### src/rtl/fifo_stream_reader.sv
// fifo_stream_reader
// Drains a show-ahead FIFO through its q/empty/rdreq port and presents the
// words as a valid/ready stream. It groups words into PKT_LEN-word packets and
// tags the final word of each packet with last_o. A 2-entry skid buffer keeps
// one word per cycle flowing while ready_i toggles. pkt_cnt_o counts the
// packets whose last word has completed a handshake.

module fifo_stream_reader #(
  parameter int DWIDTH  = 4,
  parameter int PKT_LEN = 4,
  parameter int PCNT_W  = 16
) (
  input  logic              clk_i,
  input  logic              srst_i,
  input  logic              enable_i,
  input  logic [DWIDTH-1:0] fifo_q_i,
  input  logic              fifo_empty_i,
  output logic              fifo_rdreq_o,
  output logic [DWIDTH-1:0] data_o,
  output logic              valid_o,
  output logic              last_o,
  input  logic              ready_i,
  output logic [PCNT_W-1:0] pkt_cnt_o,
  output logic              busy_o
);

  localparam int IDX_W = (PKT_LEN > 1) ? $clog2(PKT_LEN) : 1;
  localparam logic [IDX_W-1:0] IDX_LAST = IDX_W'(PKT_LEN - 1);

  typedef enum logic [1:0] {
    ST_IDLE  = 2'd0,
    ST_RUN   = 2'd1,
    ST_DRAIN = 2'd2
  } state_t;

  state_t            state_r;
  state_t            state_nxt_s;
  logic [IDX_W-1:0]  idx_r;
  logic [IDX_W-1:0]  idx_nxt_s;
  logic [1:0]        occ_r;
  logic [DWIDTH-1:0] b0_data_r;
  logic [DWIDTH-1:0] b1_data_r;
  logic              b0_last_r;
  logic              b1_last_r;
  logic [PCNT_W-1:0] pkt_cnt_r;

  logic              window_s;
  logic              hs_s;
  logic              space_s;
  logic              pop_s;
  logic              tag_s;

  // Slot 0 is the head of the skid buffer; the stream is valid whenever it holds a word.
  assign valid_o   = (occ_r != 2'd0);
  assign hs_s      = valid_o & ready_i;
  assign window_s  = (state_r == ST_RUN) | (state_r == ST_DRAIN);
  // A full buffer still accepts a word when the head leaves in the same cycle.
  assign space_s   = (occ_r < 2'd2) | ((occ_r == 2'd2) & hs_s);
  // Gating with srst_i keeps the FIFO untouched in the reset cycle.
  assign pop_s     = window_s & ~fifo_empty_i & space_s & ~srst_i;
  assign tag_s     = (idx_r == IDX_LAST);

  assign fifo_rdreq_o = pop_s;
  assign data_o       = valid_o ? b0_data_r : {DWIDTH{1'b0}};
  assign last_o       = valid_o & b0_last_r;
  assign pkt_cnt_o    = pkt_cnt_r;
  assign busy_o       = (state_r != ST_IDLE) | (occ_r != 2'd0);

  // Word index after this cycle's pop, wrapping at the packet boundary.
  always_comb begin
    idx_nxt_s = idx_r;
    if (pop_s) begin
      if (tag_s) begin
        idx_nxt_s = {IDX_W{1'b0}};
      end else begin
        idx_nxt_s = idx_r + IDX_W'(1);
      end
    end else begin
      idx_nxt_s = idx_r;
    end
  end

  // Next-state logic; RUN looks at the post-pop index so a word fetched while
  // enable_i falls is accounted to the right packet boundary.
  always_comb begin
    state_nxt_s = state_r;
    case (state_r)
      ST_IDLE: begin
        if (enable_i) begin
          state_nxt_s = ST_RUN;
        end else begin
          state_nxt_s = ST_IDLE;
        end
      end
      ST_RUN: begin
        if (enable_i) begin
          state_nxt_s = ST_RUN;
        end else if (idx_nxt_s == {IDX_W{1'b0}}) begin
          state_nxt_s = ST_IDLE;
        end else begin
          state_nxt_s = ST_DRAIN;
        end
      end
      ST_DRAIN: begin
        if (pop_s & tag_s) begin
          if (enable_i) begin
            state_nxt_s = ST_RUN;
          end else begin
            state_nxt_s = ST_IDLE;
          end
        end else begin
          state_nxt_s = ST_DRAIN;
        end
      end
      default: begin
        state_nxt_s = ST_IDLE;
      end
    endcase
  end

  // State register and packet word index.
  always_ff @(posedge clk_i) begin
    if (srst_i) begin
      state_r <= ST_IDLE;
      idx_r   <= {IDX_W{1'b0}};
    end else begin
      state_r <= state_nxt_s;
      idx_r   <= idx_nxt_s;
    end
  end

  // Skid buffer: pops append behind the current contents, handshakes shift the head out.
  always_ff @(posedge clk_i) begin
    if (srst_i) begin
      occ_r     <= 2'd0;
      b0_data_r <= {DWIDTH{1'b0}};
      b1_data_r <= {DWIDTH{1'b0}};
      b0_last_r <= 1'b0;
      b1_last_r <= 1'b0;
    end else begin
      case ({pop_s, hs_s})
        2'b10: begin
          occ_r <= occ_r + 2'd1;
          if (occ_r == 2'd0) begin
            b0_data_r <= fifo_q_i;
            b0_last_r <= tag_s;
          end else begin
            b1_data_r <= fifo_q_i;
            b1_last_r <= tag_s;
          end
        end
        2'b01: begin
          occ_r     <= occ_r - 2'd1;
          b0_data_r <= b1_data_r;
          b0_last_r <= b1_last_r;
        end
        2'b11: begin
          if (occ_r == 2'd1) begin
            b0_data_r <= fifo_q_i;
            b0_last_r <= tag_s;
          end else begin
            b0_data_r <= b1_data_r;
            b0_last_r <= b1_last_r;
            b1_data_r <= fifo_q_i;
            b1_last_r <= tag_s;
          end
        end
        default: begin
          occ_r <= occ_r;
        end
      endcase
    end
  end

  // Count packets whose last word has been accepted by the consumer.
  always_ff @(posedge clk_i) begin
    if (srst_i) begin
      pkt_cnt_r <= {PCNT_W{1'b0}};
    end else if (hs_s & b0_last_r) begin
      pkt_cnt_r <= pkt_cnt_r + PCNT_W'(1);
    end else begin
      pkt_cnt_r <= pkt_cnt_r;
    end
  end

endmodule

### config.mk
export PLATFORM = ihp-sg13g2
export DESIGN_NAME = fifo_stream_reader
export DESIGN_NICKNAME = d
export VERILOG_FILES = /design/src/rtl/fifo_stream_reader.sv
export SDC_FILE = /design/constraint.sdc
export NUM_CORES = 1
export LEC_CHECK = 0
export BUFFER_PORTS_ARGS = -buffer_cell sg13g2_buf_2
export CAP_MARGIN = 15
export CORE_MARGIN = 20
export CORE_UTILIZATION = 45
export DETAILED_ROUTE_END_ITERATION = 6
export GPL_ROUTABILITY_DRIVEN = 0
export HOLD_SLACK_MARGIN = 0.06
export PLACE_DENSITY = 0.71
export SYNTH_ARGS = -nofsm -noshare
export SYNTH_HDL_FRONTEND = slang
export SYNTH_SLANG_ARGS = --single-unit
### constraint.sdc
create_clock -name clk_i -period 2.18 [get_ports clk_i]
set_input_delay 0.109 -clock clk_i [delete_from_list [all_inputs] [get_ports clk_i]]
set_output_delay 0.109 -clock clk_i [all_outputs]
set_load 0.01 [all_outputs]
==> Word level (Yosys, flattened, before mapping) <==
Index checks and enable logic that the tools add are counted.
{ "totals": {"register_bits": 32, "latchBits": 0, "mem_bits_rw": 0, "romBits": 0, "inputBits": 9, "output_inout_bits": 24, "word_cells": 68, "mem_count": 0} }
{ "op_classes": {"n_addsub": 4, "n_mul": 0, "n_div": 0, "order_cmp": 1, "eq_ne": 11, "n_shift": 0, "muxes": 21, "n_bitwise": 13, "reduce_logical": 10} }
{ "op_table": {"columns": ["operator", "n"], "rows": [
  ["$mux 4", 5],
  ["$add 16x1->16 const B", 1],
  ["$pmux 4 s3", 1],
  ["$eq 2x2->1 const B", 5],
  ["$mux 2", 5],
  ["$and 1x1->1", 8],
  ["$pmux 4 s2", 1],
  ["$reduce_bool 2->1", 4],
  ["$eq 2x1->1 const B", 3],
  ["$logic_not 2->1", 3],
  ["$ne 2x2->1 const B", 3],
  ["$pmux 2 s3", 1],
  ["$mux 1", 5],
  ["$add 2x1->2 const B", 2],
  ["$pmux 2 s2", 1],
  ["$or 1x1->1", 3],
  ["$pmux 1 s3", 1],
  ["$reduce_and 3->1", 1],
  ["$reduce_bool 3->1", 1],
  ["$lt 2x2->1 const B", 1],
  ["$not 1->1", 2],
  ["$pmux 1 s2", 1],
  ["$reduce_and 2->1", 1],
  ["$sub 2x1->2 const B", 1]
]} }

==> Logic depth before layout (Yosys ltp) <==
Gate-level depths: netlist (run 1).
{ "depth": {"word_depth": 11, "depth_mapped": 6, "ltp_nobuf": 4} }

==> Worst setup path before layout (run 1) <==
No wires, ideal clock.
{ "synth_path": {"path_kind": "flip-flop to flip-flop", "start": "register pkt_cnt_r[0], in the netlist pkt_cnt_o[0]", "end": "register pkt_cnt_r[11], in the netlist pkt_cnt_o[11]", "setup_ns": 0.126, "arrival_time_ns": 0.941, "required_time_ns": 2.054, "slack_ns": 1.113, "stages_incl_launch_ff": 6, "path_buffers": 1, "period_less_slack_ns": 1.067, "cell_sequence": "dfrbpq_1 and4_1 nand4_1 buf_4 or4_1 a21oi_1"} }
{ "synth_via": {"elab_chain_len": 1} }
{ "synth_lines": {"columns": ["element", "line", "text"], "rows": [
  ["start, declared", "45", "logic [PCNT_W-1:0] pkt_cnt_r;"],
  ["start signal, assigned", "178", "pkt_cnt_r <= {PCNT_W{1'b0}};"],
  ["start signal, assigned", "180", "pkt_cnt_r <= pkt_cnt_r + PCNT_W'(1);"],
  ["start signal, assigned", "182", "pkt_cnt_r <= pkt_cnt_r;"],
  ["$add 16x1->16", "180", null]
]} }
No other way between the ends.
A chain may end at the register's enable or synchronous reset.

==> Final worst setup path (run 1) <==
{ "layout_path": {"start": "register pkt_cnt_r[0], in the netlist pkt_cnt_o[0]", "end": "register pkt_cnt_r[14], in the netlist pkt_cnt_o[14]"} }
Same word-level chain as after synthesis.

==> reports/qor.csv, run 1 <==
stage,metric,value,unit
min_path,WHS Endpoint,b1_data_r[2]$_SDFFE_PP0P_,
clock_network,CTS root buf,buf_4,
floorplan,initial core utilization,48.6,%
floorplan,die area,15700,sq um
critical_path,Crit path largest cell delay,320,ps
final_layout,most frequent cells in the layout,"dfrbpq_1, tiehi, buf_2",
critical_path,Worst R2R End,pkt_cnt_o[14]$_SDFFE_PP0P_,
critical_path,Max Fanout on Critical Path,8,
clock_network,Max H-tree Level,3,
routing,1st-iter DRT viols,46,
critical_path,CP arrival,1460,ps
timing,Min Hold Slack,72.2,ps
clock_network,Clock Latency Late Sink,220,ps
critical_path,Buffers & Inverters on Critical Path,1,
clock_network,clock buffer depth,2,
routing,vias,1548,
timing,RSZ-0062 raised after global routing,false,
timing,total negative slack,0,ps
floorplan,Tap Count,0,
critical_path,worst path cell trace,and4_1 > nand4_1 > buf_1 > or4_1 > a21oi_1,
power_and_ir_drop,PwrDens,293,nW/um^2
floorplan,Die Height,125,um
grt,vias in the first global route,1559,
min_path,hold depth,3,
critical_path,CP Capture Type,flop,
routing,TritonRoute pass-1 iters,4,
timing,Final Hold Viols,0,
final_layout,Layout area overhead,18.6,%
clock_network,post-CTS sizing,0,
floorplan,Die X-Extent,125,um
critical_path,Crit path required time,2280,ps
synth,Syn Inst Count,204,
final_layout,nets,287,
timing,Tmin final,1360,ps
clock_network,clock buffer count from CTS,9,
power_and_ir_drop,leak pwr,195,nW
clock_network,CTS tree,built,
synth,number of synthesized register bits,32,
run,max-cap violations,0,
final_layout,Fill cells,372,
critical_path,FF-to-FF Start,pkt_cnt_o[0]$_SDFFE_PP0P_,
critical_path,FF-to-FF setup slack,820,ps
routing,via density per instance,5.61,
grt,initial antenna violation count,0,
grt,GR Util All Layers,5.25,%
synth,sequential element share of the synthesized area,47.9,%
routing,Routed WL,5660,um
synth,post-synthesis cell area,3270,sq um
run_status,status,"complete, no violations",
timing,Slew @ Worst Pin,448,ps
clock_network,Worst-path clk slew,40,ps
timing,max-fanout violation count,0,
critical_path,"Slowest-stage cell, CP",nand4_1,
grt,first-pass GRT wire length,9060,um
grt,"Remaining Overflow, GRT",0,
power_and_ir_drop,Max IR drop VDD,1700,uV
timing,Max Freq,736,MHz
final_layout,n_diodes,0,
critical_path,Register-to-Register Path Depth,5,
floorplan,area of the core,6740,sq um
critical_path,CP Launch Type,flop,
routing,antenna-violating nets left,0,
timing,final-report setup violation count,0,
grt,pin count of the biggest net entering global routing,9,
synth,YS warnings,1,
routing,DRC viols,0,
synth,top cell type's share of synthesized area,47.9,%
timing,max-slew violation count,0,
synth,Synth area leader,dfrbpq_1,
synth,Netlist cell types,29,
placement,post-DP HPWL,4400,um
min_path,hold wc startpoint,fifo_q_i[2],
timing,period utilization,62.3,%
clock_network,clk sinks,32,
synth,top post-synthesis cells by area,"dfrbpq_1, o21ai_1, a21oi_1",
synth,Syn Area/Cell,16.1,sq um
critical_path,CP top delay family,simple AND/OR/NAND/NOR gates,
min_path,Hold Crit Class,input pin to flop,
final_layout,share of post-route cells with drive strength above 1,15.2,%
timing,Worst Skew,3.15,ps
final_layout,"Core Util, Final",57.6,%
floorplan,Std-Cell Rows,21,
floorplan,IO Pins,33,
timing,relative slew slack,82.1,%
placement,number of port buffers,32,
routing,detail-routed net length per standard cell,20.5,um
critical_path,WS Path Type,flop to flop,
[synth_stat cells, drive strengths merged]
library cell and instances:
nand3 10, or2 6, nor4 1, nand2b 6
tiehi 1, xnor2 5, and2 12, mux2 1
nand3b 8, and3 1, a21oi 21, or4 3
o21ai 23, nor2b 1, nor3 3, and4 2
a21o 1, nand4 4, a221oi 7, nand2 7
or3 8, buf 11, inv 15, nor2 11
dfrbpq 32, xor2 4
[per-layer routing]
metal	GRT usage, %	vias up	routed length, um
Metal1	-	853	-
Metal5	0	-	0
Metal2	12.9	677	2900
Metal3	8.59	18	2680
Metal4	0	0	74
[worst register-to-register path, stage delays in order (launching register included)]
cell and delay [ps]:
dfrbpq_1 230, and4_1 190, nand4_1 320, buf_1 210, or4_1 200, a21oi_1 70
[report_power, final]
part           internal (mW)  total (mW)  switching [mW]
logic                 0.0202      0.0511          0.0309
clock network          0.150       0.280           0.130
registers              0.803       0.807         0.00421
total                  0.974        1.14           0.165
[registers in the layout, indices dropped and copies added, names as in the netlist]
register   flops
state_r        2
pkt_cnt_o     16
b0_last_r      1
b0_data_r      4
b1_data_r      4
idx_r          2
b1_last_r      1
occ_r          2
[metrics by stage]
stage / worst slack, ps / std cells / power, mW / instance area (sq um)
finish: 822 / 276 / 1.14 / 3880
global route: 710 / 276 / 1.18 / 3880
CTS: 816 / 276 / 1.15 / 3880
detailed placement: 806 / 266 / 0.865 / 3740
global placement: 817 / 266 / 0.865 / 3740
floorplan: 1110 / 235 / 0.851 / 3500
[repair_timing]
item,4_1_cts,5_1_grt
hold buffers,1,0
endpoints found under the hold margin,1,0
setup buffers,0,0
setup endpoints to repair,0,0
[worst max path at each step]
stage / startpoint / to / slack, ps / depth (start not counted)
after floorplan: pkt_cnt_o[0]$_SDFFE_PP0P_ / pkt_cnt_o[11]$_SDFFE_PP0P_ / 1110 / 5
after global placement: ready_i / pkt_cnt_o[14]$_SDFFE_PP0P_ / 820 / 7
after detailed placement: ready_i / pkt_cnt_o[14]$_SDFFE_PP0P_ / 810 / 7
after CTS: pkt_cnt_o[0]$_SDFFE_PP0P_ / pkt_cnt_o[14]$_SDFFE_PP0P_ / 820 / 5
after global routing: pkt_cnt_o[0]$_SDFFE_PP0P_ / pkt_cnt_o[14]$_SDFFE_PP0P_ / 710 / 5
final: pkt_cnt_o[0]$_SDFFE_PP0P_ / pkt_cnt_o[14]$_SDFFE_PP0P_ / 820 / 5
[kinds of logic (layout without fill, tap and decap cells)]
group                     Yosys count  in the layout  share of synthesized area, %
and+or+nand+nor                    83             83                          25.3
AOI/OAI and AO/OA                  52             52                          15.7
DFF                                32             32                          47.9
buffers and inverters              26             67                          6.37
xor gates and xnor gates            9              9                          3.99
other                               1             32                         0.222
muxes                               1              1                         0.554
[layout make-up]
type	instances	area (sq um)	share of cell area (%)
flip-flops and latches	32	1570	40.4
multi-input cells	145	1490	38.4
repair buffers	43	379	9.77
tie cells	32	232	5.98
clock buffers	9	131	3.36
inverters	15	81.6	2.10
Power figures use the tool's default switching activity.
==> run 2, diff against run 1 <==
--- a/config.mk
+++ b/config.mk
@@ -5,6 +5,7 @@
 export SDC_FILE = /design/constraint.sdc
 export NUM_CORES = 1
 export LEC_CHECK = 0
+export ABC_AREA = 1
 export BUFFER_PORTS_ARGS = -buffer_cell sg13g2_buf_2
 export CAP_MARGIN = 15
 export CORE_MARGIN = 20
@@ -12,7 +13,7 @@
 export DETAILED_ROUTE_END_ITERATION = 6
 export GPL_ROUTABILITY_DRIVEN = 0
 export HOLD_SLACK_MARGIN = 0.06
-export PLACE_DENSITY = 0.71
+export PLACE_DENSITY = 0.72
 export SYNTH_ARGS = -nofsm -noshare
 export SYNTH_HDL_FRONTEND = slang
 export SYNTH_SLANG_ARGS = --single-unit
==> constraint.sdc (replaced) <==
create_clock -name clk_i -period 1.25 [get_ports clk_i]
set_input_delay 0.0625 -clock clk_i [delete_from_list [all_inputs] [get_ports clk_i]]
set_output_delay 0.0625 -clock clk_i [all_outputs]
set_load 0.01 [all_outputs]
==> run 2 against run 1 <==
  * Combinational power increased by 110%
  * Critical endpoint is now pkt_cnt_o[15]$_SDFFE_PP0P_
  * Sequential power increased by 76%
  * Total power increased by 84%
  * Non-clock buffer count increased by 28
  * Critical path depth increased by 5
  * Synthesized area decreased by 14%
  * Register-to-register slack got worse by 870 ps
  * First-iteration DRC count decreased by 13%
  * The flow now finishes with violations (setup timing)
  * Global-route usage about the same
  * Via count decreased by 6.8%
  * Core utilization increased by 7.9 points
  * Worst hold slack got worse by 3.3 ps
==> reports/qor.csv, run 2 <==
stage,metric,value,unit,change
clock_network,CTS root buf,buf_4,,unchanged
timing,Max Freq,768,MHz,was 736 MHz
power_and_ir_drop,leak pwr,143,nW,was 195 nW
critical_path,CP top delay family,simple AND/OR/NAND/NOR gates,,unchanged
final_layout,most frequent cells in the layout,"buf_2, buf_1, tiehi",,"was dfrbpq_1, tiehi, buf_2"
synth,"top cells by count, synth","dfrbpq_1, inv_1, nor2_1",,"was dfrbpq_1, o21ai_1, a21oi_1"
timing,Slew @ Worst Pin,199,ps,was 448 ps
synth,mux cell area share after synthesis,0,%,was 0.554%
final_layout,Largest register FFs,16,,unchanged
timing,Final WS setup,-52.3,ps,was 822 ps
synth,Syn Area/Cell,15.0,sq um,was 16.1 sq um
routing,via density per instance,4.81,,was 5.61
clock_network,Clock Latency Late Sink,220,ps,about the same
floorplan,die area,14200,sq um,was 15700 sq um
clock_network,clk sinks,32,,unchanged
final_layout,"Core Util, Final",65.5,%,was 57.6%
synth,post-synthesis xor/xnor area fraction,0.516,%,was 3.99%
timing,total negative slack,-89.5,ps,was 0 ps
final_layout,Final Cell Area,3900,sq um,was 3880 sq um
timing,relative slew slack,92.0,%,was 82.1%
placement,placed instance area,3500,sq um,was 3740 sq um
routing,wire length on Metal3,2240,um,was 2680 um
power_and_ir_drop,PwrDens,536,nW/um^2,was 293 nW/um^2
synth,top cell type's share of synthesized area,55.7,%,was 47.9%
min_path,Hold Crit Class,input pin to flop,,unchanged
routing,TritonRoute pass-1 iters,4,,unchanged
critical_path,worst path cell trace,nand2_2 > nor2_2 > nand4_1 > nor3_2 > nand4_1 > buf_2 > nor3_2 > nand2_1 > nand2b_1 > nor2b_1,,was and4_1 > nand4_1 > buf_1 > or4_1 > a21oi_1
critical_path,CP arrival,1400,ps,was 1460 ps
synth,simple-gate share of the synthesized area,24.9,%,was 25.3%
floorplan,area of the core,5950,sq um,was 6740 sq um
final_layout,"commonest non-fill, non-tap cell in the layout",buf_2,,
placement,number of port buffers,32,,unchanged
final_layout,nets,304,,was 287
run_status,status,finished with violations,,"was complete, no violations"
critical_path,CP Capture Type,flop,,unchanged
routing,1st-iter DRT viols,40,,was 46
clock_network,Max H-tree Level,3,,unchanged
timing,max-slew violation count,0,,unchanged
clock_network,clock buffer depth,2,,unchanged
routing,DRC viols,0,,unchanged
clock_network,Worst-path clk slew,40,ps,about the same
grt,first-pass GRT wire length,8060,um,was 9060 um
placement,post-DP HPWL,3850,um,was 4400 um
grt,"Remaining Overflow, GRT",0,,unchanged
timing,RSZ-0062 raised after global routing,true,,was false
synth,ys flop type,dfrbpq_1,,unchanged
synth,top post-synthesis cells by area,"dfrbpq_1, nor2_1, a21oi_1",,"was dfrbpq_1, o21ai_1, a21oi_1"
run,max-cap violations,0,,unchanged
power_and_ir_drop,Max IR drop VDD,6170,uV,was 1700 uV
critical_path,Buffers & Inverters on Critical Path,1,,unchanged
routing,Metal2 WL,2620,um,was 2900 um
routing,vias,1443,,was 1548
final_layout,share of post-route cells with drive strength above 1,23.3,%,was 15.2%
synth,post-synthesis cell area,2810,sq um,was 3270 sq um
routing,detail-routed net length per standard cell,16.7,um,was 20.5 um
synth,sequential element share of the synthesized area,55.7,%,was 47.9%
timing,Tmin final,1300,ps,was 1360 ps
grt,initial antenna violation count,0,,unchanged
critical_path,Crit path largest cell delay,190,ps,was 320 ps
synth,most numerous cell in the Yosys netlist,dfrbpq_1,,unchanged
synth,largest family of logic cells by synthesized area,simple AND/OR/NAND/NOR gates,,unchanged
critical_path,Crit path required time,1350,ps,was 2280 ps
final_layout,Fill cells,325,,was 372
power_and_ir_drop,PnR Total Power,2.09,mW,was 1.14 mW
grt,pin count of the biggest net entering global routing,9,,unchanged
floorplan,IO Pins,33,,unchanged
timing,final-report setup violation count,3,,was 0
grt,vias in the first global route,1502,,was 1559
floorplan,Std-Cell Rows,20,,was 21
timing,Final Hold Viols,0,,unchanged
synth,YS warnings,1,,unchanged
routing,Metal4 WL,143,um,was 74 um
run_status,failing checks,setup timing,,
routing,Routed WL,5000,um,was 5660 um
critical_path,"Slowest-stage cell, CP",dfrbpq_1,,was nand4_1
timing,Worst Skew,1.66,ps,was 3.15 ps
synth,Netlist cell types,18,,was 29
critical_path,WS Path Type,flop to flop,,unchanged
critical_path,Max Fanout on Critical Path,4,,was 8
floorplan,Tap Count,0,,unchanged
floorplan,Die X-Extent,119,um,was 125 um
clock_network,CTS tree,built,,unchanged
timing,period utilization,104,%,was 62.3%
final_layout,Layout area overhead,38.5,%,was 18.6%
synth,Synth area leader,dfrbpq_1,,unchanged
synth,number of synthesized register bits,32,,unchanged
final_layout,n_diodes,0,,unchanged
floorplan,Die Height,119,um,was 125 um
synth,Syn Inst Count,187,,was 204
floorplan,initial core utilization,47.3,%,was 48.6%
timing,max-fanout violation count,0,,unchanged
grt,GR Util All Layers,5.20,%,was 5.25%
critical_path,CP Launch Type,flop,,unchanged
clock_network,clock buffer count from CTS,9,,unchanged
routing,antenna-violating nets left,0,,unchanged
synth,Compound-Gate Fraction of Synth Area,11.9,%,was 15.7%
run 2: changes by cell type after synthesis, sizes merged, moves of 5 or more:
cell and delta:
nor3 +16, nor2 +18, nand3 -8, nor2b +6, and2 -10, or2 -6
o21ai -6, buf -6, a221oi -7, inv +13, or3 -8, nand3b -8
nand2 +14, xnor2 -5
run 2: path summary, 6_finish.rpt:
| kind | cells after the start | slack [ps] | end | start |
|---|---|---|---|---|
| worst max-delay path | 10 | -50 | pkt_cnt_o[15]$_SDFFE_PP0P_ | pkt_cnt_o[1]$_SDFFE_PP0P_ |
| worst min-delay path | 3 | 70 | b1_data_r[1]$_SDFFE_PP0P_ | fifo_q_i[1] |
| worst max register to register | 10 | -50 | pkt_cnt_o[15]$_SDFFE_PP0P_ | pkt_cnt_o[1]$_SDFFE_PP0P_ |
| worst min register to register | 2 | 290 | b1_last_r$_SDFFE_PP0P_ | b1_last_r$_SDFFE_PP0P_ |
run 2: final cells by class:
type,count,area (sq um),share of cell area [%]
sequential,32,1570,40.4
clock buffer,16,181,4.66
inverter,28,160,4.10
timing repair buffer,71,644,16.5
multi-input combinational,121,1100,28.4
tie,32,232,5.96
run 2: worst reg2reg max path, delay by kind of cell (launching register included):
| kind | cells | stage delay (ps) |
|---|---|---|
| buffers and inverters | 1 | 120 |
| and+or+nand+nor | 9 | 860 |
| DFF | 1 | 190 |
run 2: per-stage QoR:
stage	setup WS [ps]	hold slack [ps]	cells
floorplan	-67.3	163	218
global placement	-10.1	244	270
finish	-52.3	68.9	300
global route	-154	63.8	300
detailed placement	-57.9	245	270
CTS	-50.0	62.6	295
run 2: metal layers:
layer   vias to the layer above  part of all wire [%]  GRT usage, %
Metal5                        -                     0             0
Metal4                        0                   2.9             0
Metal3                       27                    45          8.79
Metal2                      600                    52          12.5
Metal1                      816                     -             -
run 2: cells by family after synthesis:
| logic type | Yosys count |
|---|---|
| other | 1 |
| xor gates and xnor gates | 1 |
| DFF | 32 |
| AOI/OAI and AO/OA | 36 |
| and+or+nand+nor | 84 |
| buffers and inverters | 33 |
run 2: timing repair:
action,in CTS,in global routing
gates resized for setup,5,15
hold endpoints to repair,9,1
setup buffers,5,5
pin swaps,2,3
hold buffers,4,1
endpoints found under the setup margin,9,16
run 2: power breakdown:
part           switching [mW]  internal [mW]  total [mW]
sequential            0.00698           1.41        1.42
clock                   0.243          0.326       0.568
combinational          0.0598         0.0459       0.106
==> run 3, diff against run 2 <==
--- a/config.mk
+++ b/config.mk
@@ -13,7 +13,7 @@
 export DETAILED_ROUTE_END_ITERATION = 6
 export GPL_ROUTABILITY_DRIVEN = 0
 export HOLD_SLACK_MARGIN = 0.06
-export PLACE_DENSITY = 0.72
+export PLACE_DENSITY = 0.69
 export SYNTH_ARGS = -nofsm -noshare
 export SYNTH_HDL_FRONTEND = slang
 export SYNTH_SLANG_ARGS = --single-unit
==> run 3 against run 2 <==
  * The run still ends with setup timing unresolved
  * Largest power group unchanged
  * Count of clock-buffer cells in the layout unchanged
  * Worst hold slack better by 3.8 ps
  * Via count decreased by 1.6%
==> reports/qor.csv, run 3 (same netlist as run 2, synthesis figures left out) <==
stage,metric,value,unit,change
run_status,status,finished with violations,,unchanged
run_status,failing checks,setup timing,,unchanged
floorplan,Tap Count,0,,unchanged
timing,Min Hold Slack,72.6,ps,was 68.9 ps
placement,post-DP HPWL,3890,um,was 3850 um
routing,1st-iter DRT viols,47,,was 40
critical_path,WS Path Type,flop to flop,,unchanged
grt,grt Metal2 use,12.4,%,was 12.5%
grt,Metal3 Use GR,8.23,%,was 8.79%
clock_network,CTS root buf,buf_4,,unchanged
final_layout,share of post-route cells with drive strength above 1,24.4,%,was 23.3%
clock_network,clock buffer depth,2,,unchanged
clock_network,CTS tree,built,,unchanged
routing,wire length on Metal3,2230,um,was 2240 um
final_layout,"commonest non-fill, non-tap cell in the layout",buf_1,,was buf_2
critical_path,Max Fanout on Critical Path,4,,unchanged
timing,Slew @ Worst Pin,197,ps,was 199 ps
critical_path,Register-to-Register Path Depth,10,,unchanged
placement,dpl cells,273,,was 270
floorplan,Std-Cell Rows,20,,unchanged
final_layout,most frequent cells in the layout,"buf_1, buf_2, tiehi",,"was buf_2, buf_1, tiehi"
critical_path,CP arrival,1390,ps,was 1400 ps
power_and_ir_drop,PnR Total Power,2.09,mW,about the same
timing,Max Freq,772,MHz,was 768 MHz
power_and_ir_drop,leak pwr,144,nW,was 143 nW
floorplan,die area,14200,sq um,unchanged
timing,RSZ-0062 raised after global routing,true,,unchanged
timing,Final WS setup,-46.1,ps,was -52.3 ps
critical_path,CP Capture Type,flop,,unchanged
placement,pre-CTS setup slack,-62.5,ps,was -57.9 ps
placement,number of port buffers,32,,unchanged
floorplan,area of the core,5950,sq um,unchanged
timing,Tmin final,1300,ps,about the same
grt,vias in the first global route,1413,,was 1502
floorplan,IO Pins,33,,unchanged
grt,busiest grt layer,Metal2,,unchanged
critical_path,Crit path required time,1340,ps,was 1350 ps
clock_network,clk sinks,32,,unchanged
grt,pin count of the biggest net entering global routing,9,,unchanged
clock_network,Worst-path clk slew,40,ps,about the same
min_path,Hold Crit Class,input pin to flop,,unchanged
timing,max-fanout violation count,0,,unchanged
run,max-cap violations,0,,unchanged
final_layout,Largest register FFs,16,,unchanged
power_and_ir_drop,Max IR drop VDD,5690,uV,was 6170 uV
routing,Metal4 WL,19,um,was 143 um
timing,max-slew violation count,0,,unchanged
floorplan,Die X-Extent,119,um,unchanged
routing,Routed WL,5000,um,unchanged
final_layout,Layout area overhead,38.6,%,was 38.5%
min_path,hold depth,3,,unchanged
routing,via density per instance,4.69,,was 4.81
clock_network,clock buffer count from CTS,9,,unchanged
timing,relative slew slack,92.2,%,was 92.0%
grt,first-pass GRT wire length,7860,um,was 8060 um
grt,grt Metal4 use,0,%,unchanged
final_layout,nets,307,,was 304
critical_path,CP Launch Type,flop,,unchanged
floorplan,Die Height,119,um,unchanged
power_and_ir_drop,PwrDens,535,nW/um^2,was 536 nW/um^2
routing,Metal2 WL,2750,um,was 2620 um
clock_network,Max H-tree Level,3,,unchanged
routing,antenna-violating nets left,0,,unchanged
floorplan,initial core utilization,47.3,%,unchanged
routing,DRC viols,0,,unchanged
final_layout,Finished Layout Cells,303,,was 300
grt,GR Util All Layers,5.03,%,was 5.20%
timing,Final Hold Viols,0,,unchanged
clock_network,Clock Latency Late Sink,210,ps,was 220 ps
routing,TritonRoute pass-1 iters,4,,unchanged
timing,final-report setup violation count,2,,was 3
final_layout,n_diodes,0,,unchanged
grt,initial antenna violation count,0,,unchanged
timing,period utilization,104,%,about the same
routing,vias,1420,,was 1443
placement,placed instance area,3500,sq um,about the same
routing,detail-routed net length per standard cell,16.5,um,was 16.7 um
final_layout,Final Cell Area,3900,sq um,about the same
grt,"Remaining Overflow, GRT",0,,unchanged
timing,Worst Skew,4.32,ps,was 1.66 ps
-- run 3: changes by cell type in the layout (fill, tap and decap cells not counted), moves of 2 or more --
cell | previous run | this run
buf_1 | 35 | 40
dlygate4sd3_1 | 5 | 3
nand2_1 | 17 | 15
nand2_2 | 4 | 6
nor2_1 | 25 | 23
nor2_2 | 4 | 6
-- run 3: metrics by stage --
step | setup TNS (ps) | utilization (%)
5_1_grt | -866 | 65.5
3_3_place_gp | -25.2 | 58.8
6_report | -73.6 | 65.5
2_1_floorplan | -151 | -
3_5_place_dp | -155 | 58.8
4_1_cts | -96.3 | 63.1
-- run 3: worst max-delay path, stage by stage (launching register included) --
cell	delay (ps)
dfrbpq_1	190
nand2_2	60
nor2_2	70
nand4_1	180
nor3_2	120
nand4_1	110
buf_2	110
nor3_2	120
buf_1	100
o21ai_1	50
nor2b_1	50
-- run 3: cell type report --
type,count,area (sq um)
Inverter,28,160
Timing Repair Buffer,74,633
Fill cell,325,2050
Multi-Input combinational cell,121,1120
Tie cell,32,232
Clock buffer,16,181
Sequential cell,32,1570
-- run 3: path summary, 6_finish.rpt --
kind | endpoint | slack, ps | from
worst max-delay path | pkt_cnt_o[14]$_SDFFE_PP0P_ | -50 | pkt_cnt_o[1]$_SDFFE_PP0P_
worst min-delay path | b1_data_r[2]$_SDFFE_PP0P_ | 70 | fifo_q_i[2]
worst max register to register | pkt_cnt_o[14]$_SDFFE_PP0P_ | -50 | pkt_cnt_o[1]$_SDFFE_PP0P_
worst min register to register | b1_data_r[2]$_SDFFE_PP0P_ | 290 | b1_data_r[2]$_SDFFE_PP0P_
-- run 3: repair_timing --
action | 4_1_cts | 5_1_grt
resized for setup | 4 | 22
endpoints found under the hold margin | 3 | 2
pin swaps | 0 | 4
hold buffers | 2 | 1
setup endpoints to repair | 4 | 18
setup buffers | 3 | 9
-- run 3: power breakdown --
part	internal (mW)	switching, mW	total [mW]
Clock	0.326	0.242	0.568
Combinational	0.0415	0.0601	0.102
Sequential	1.41	0.00768	1.42
-- run 3: per-layer routing --
metal   share of wire, %  vias up
Metal3                45       10
Metal5                 0        -
Metal4              0.38        0
Metal1                 -      819
Metal2                55      591
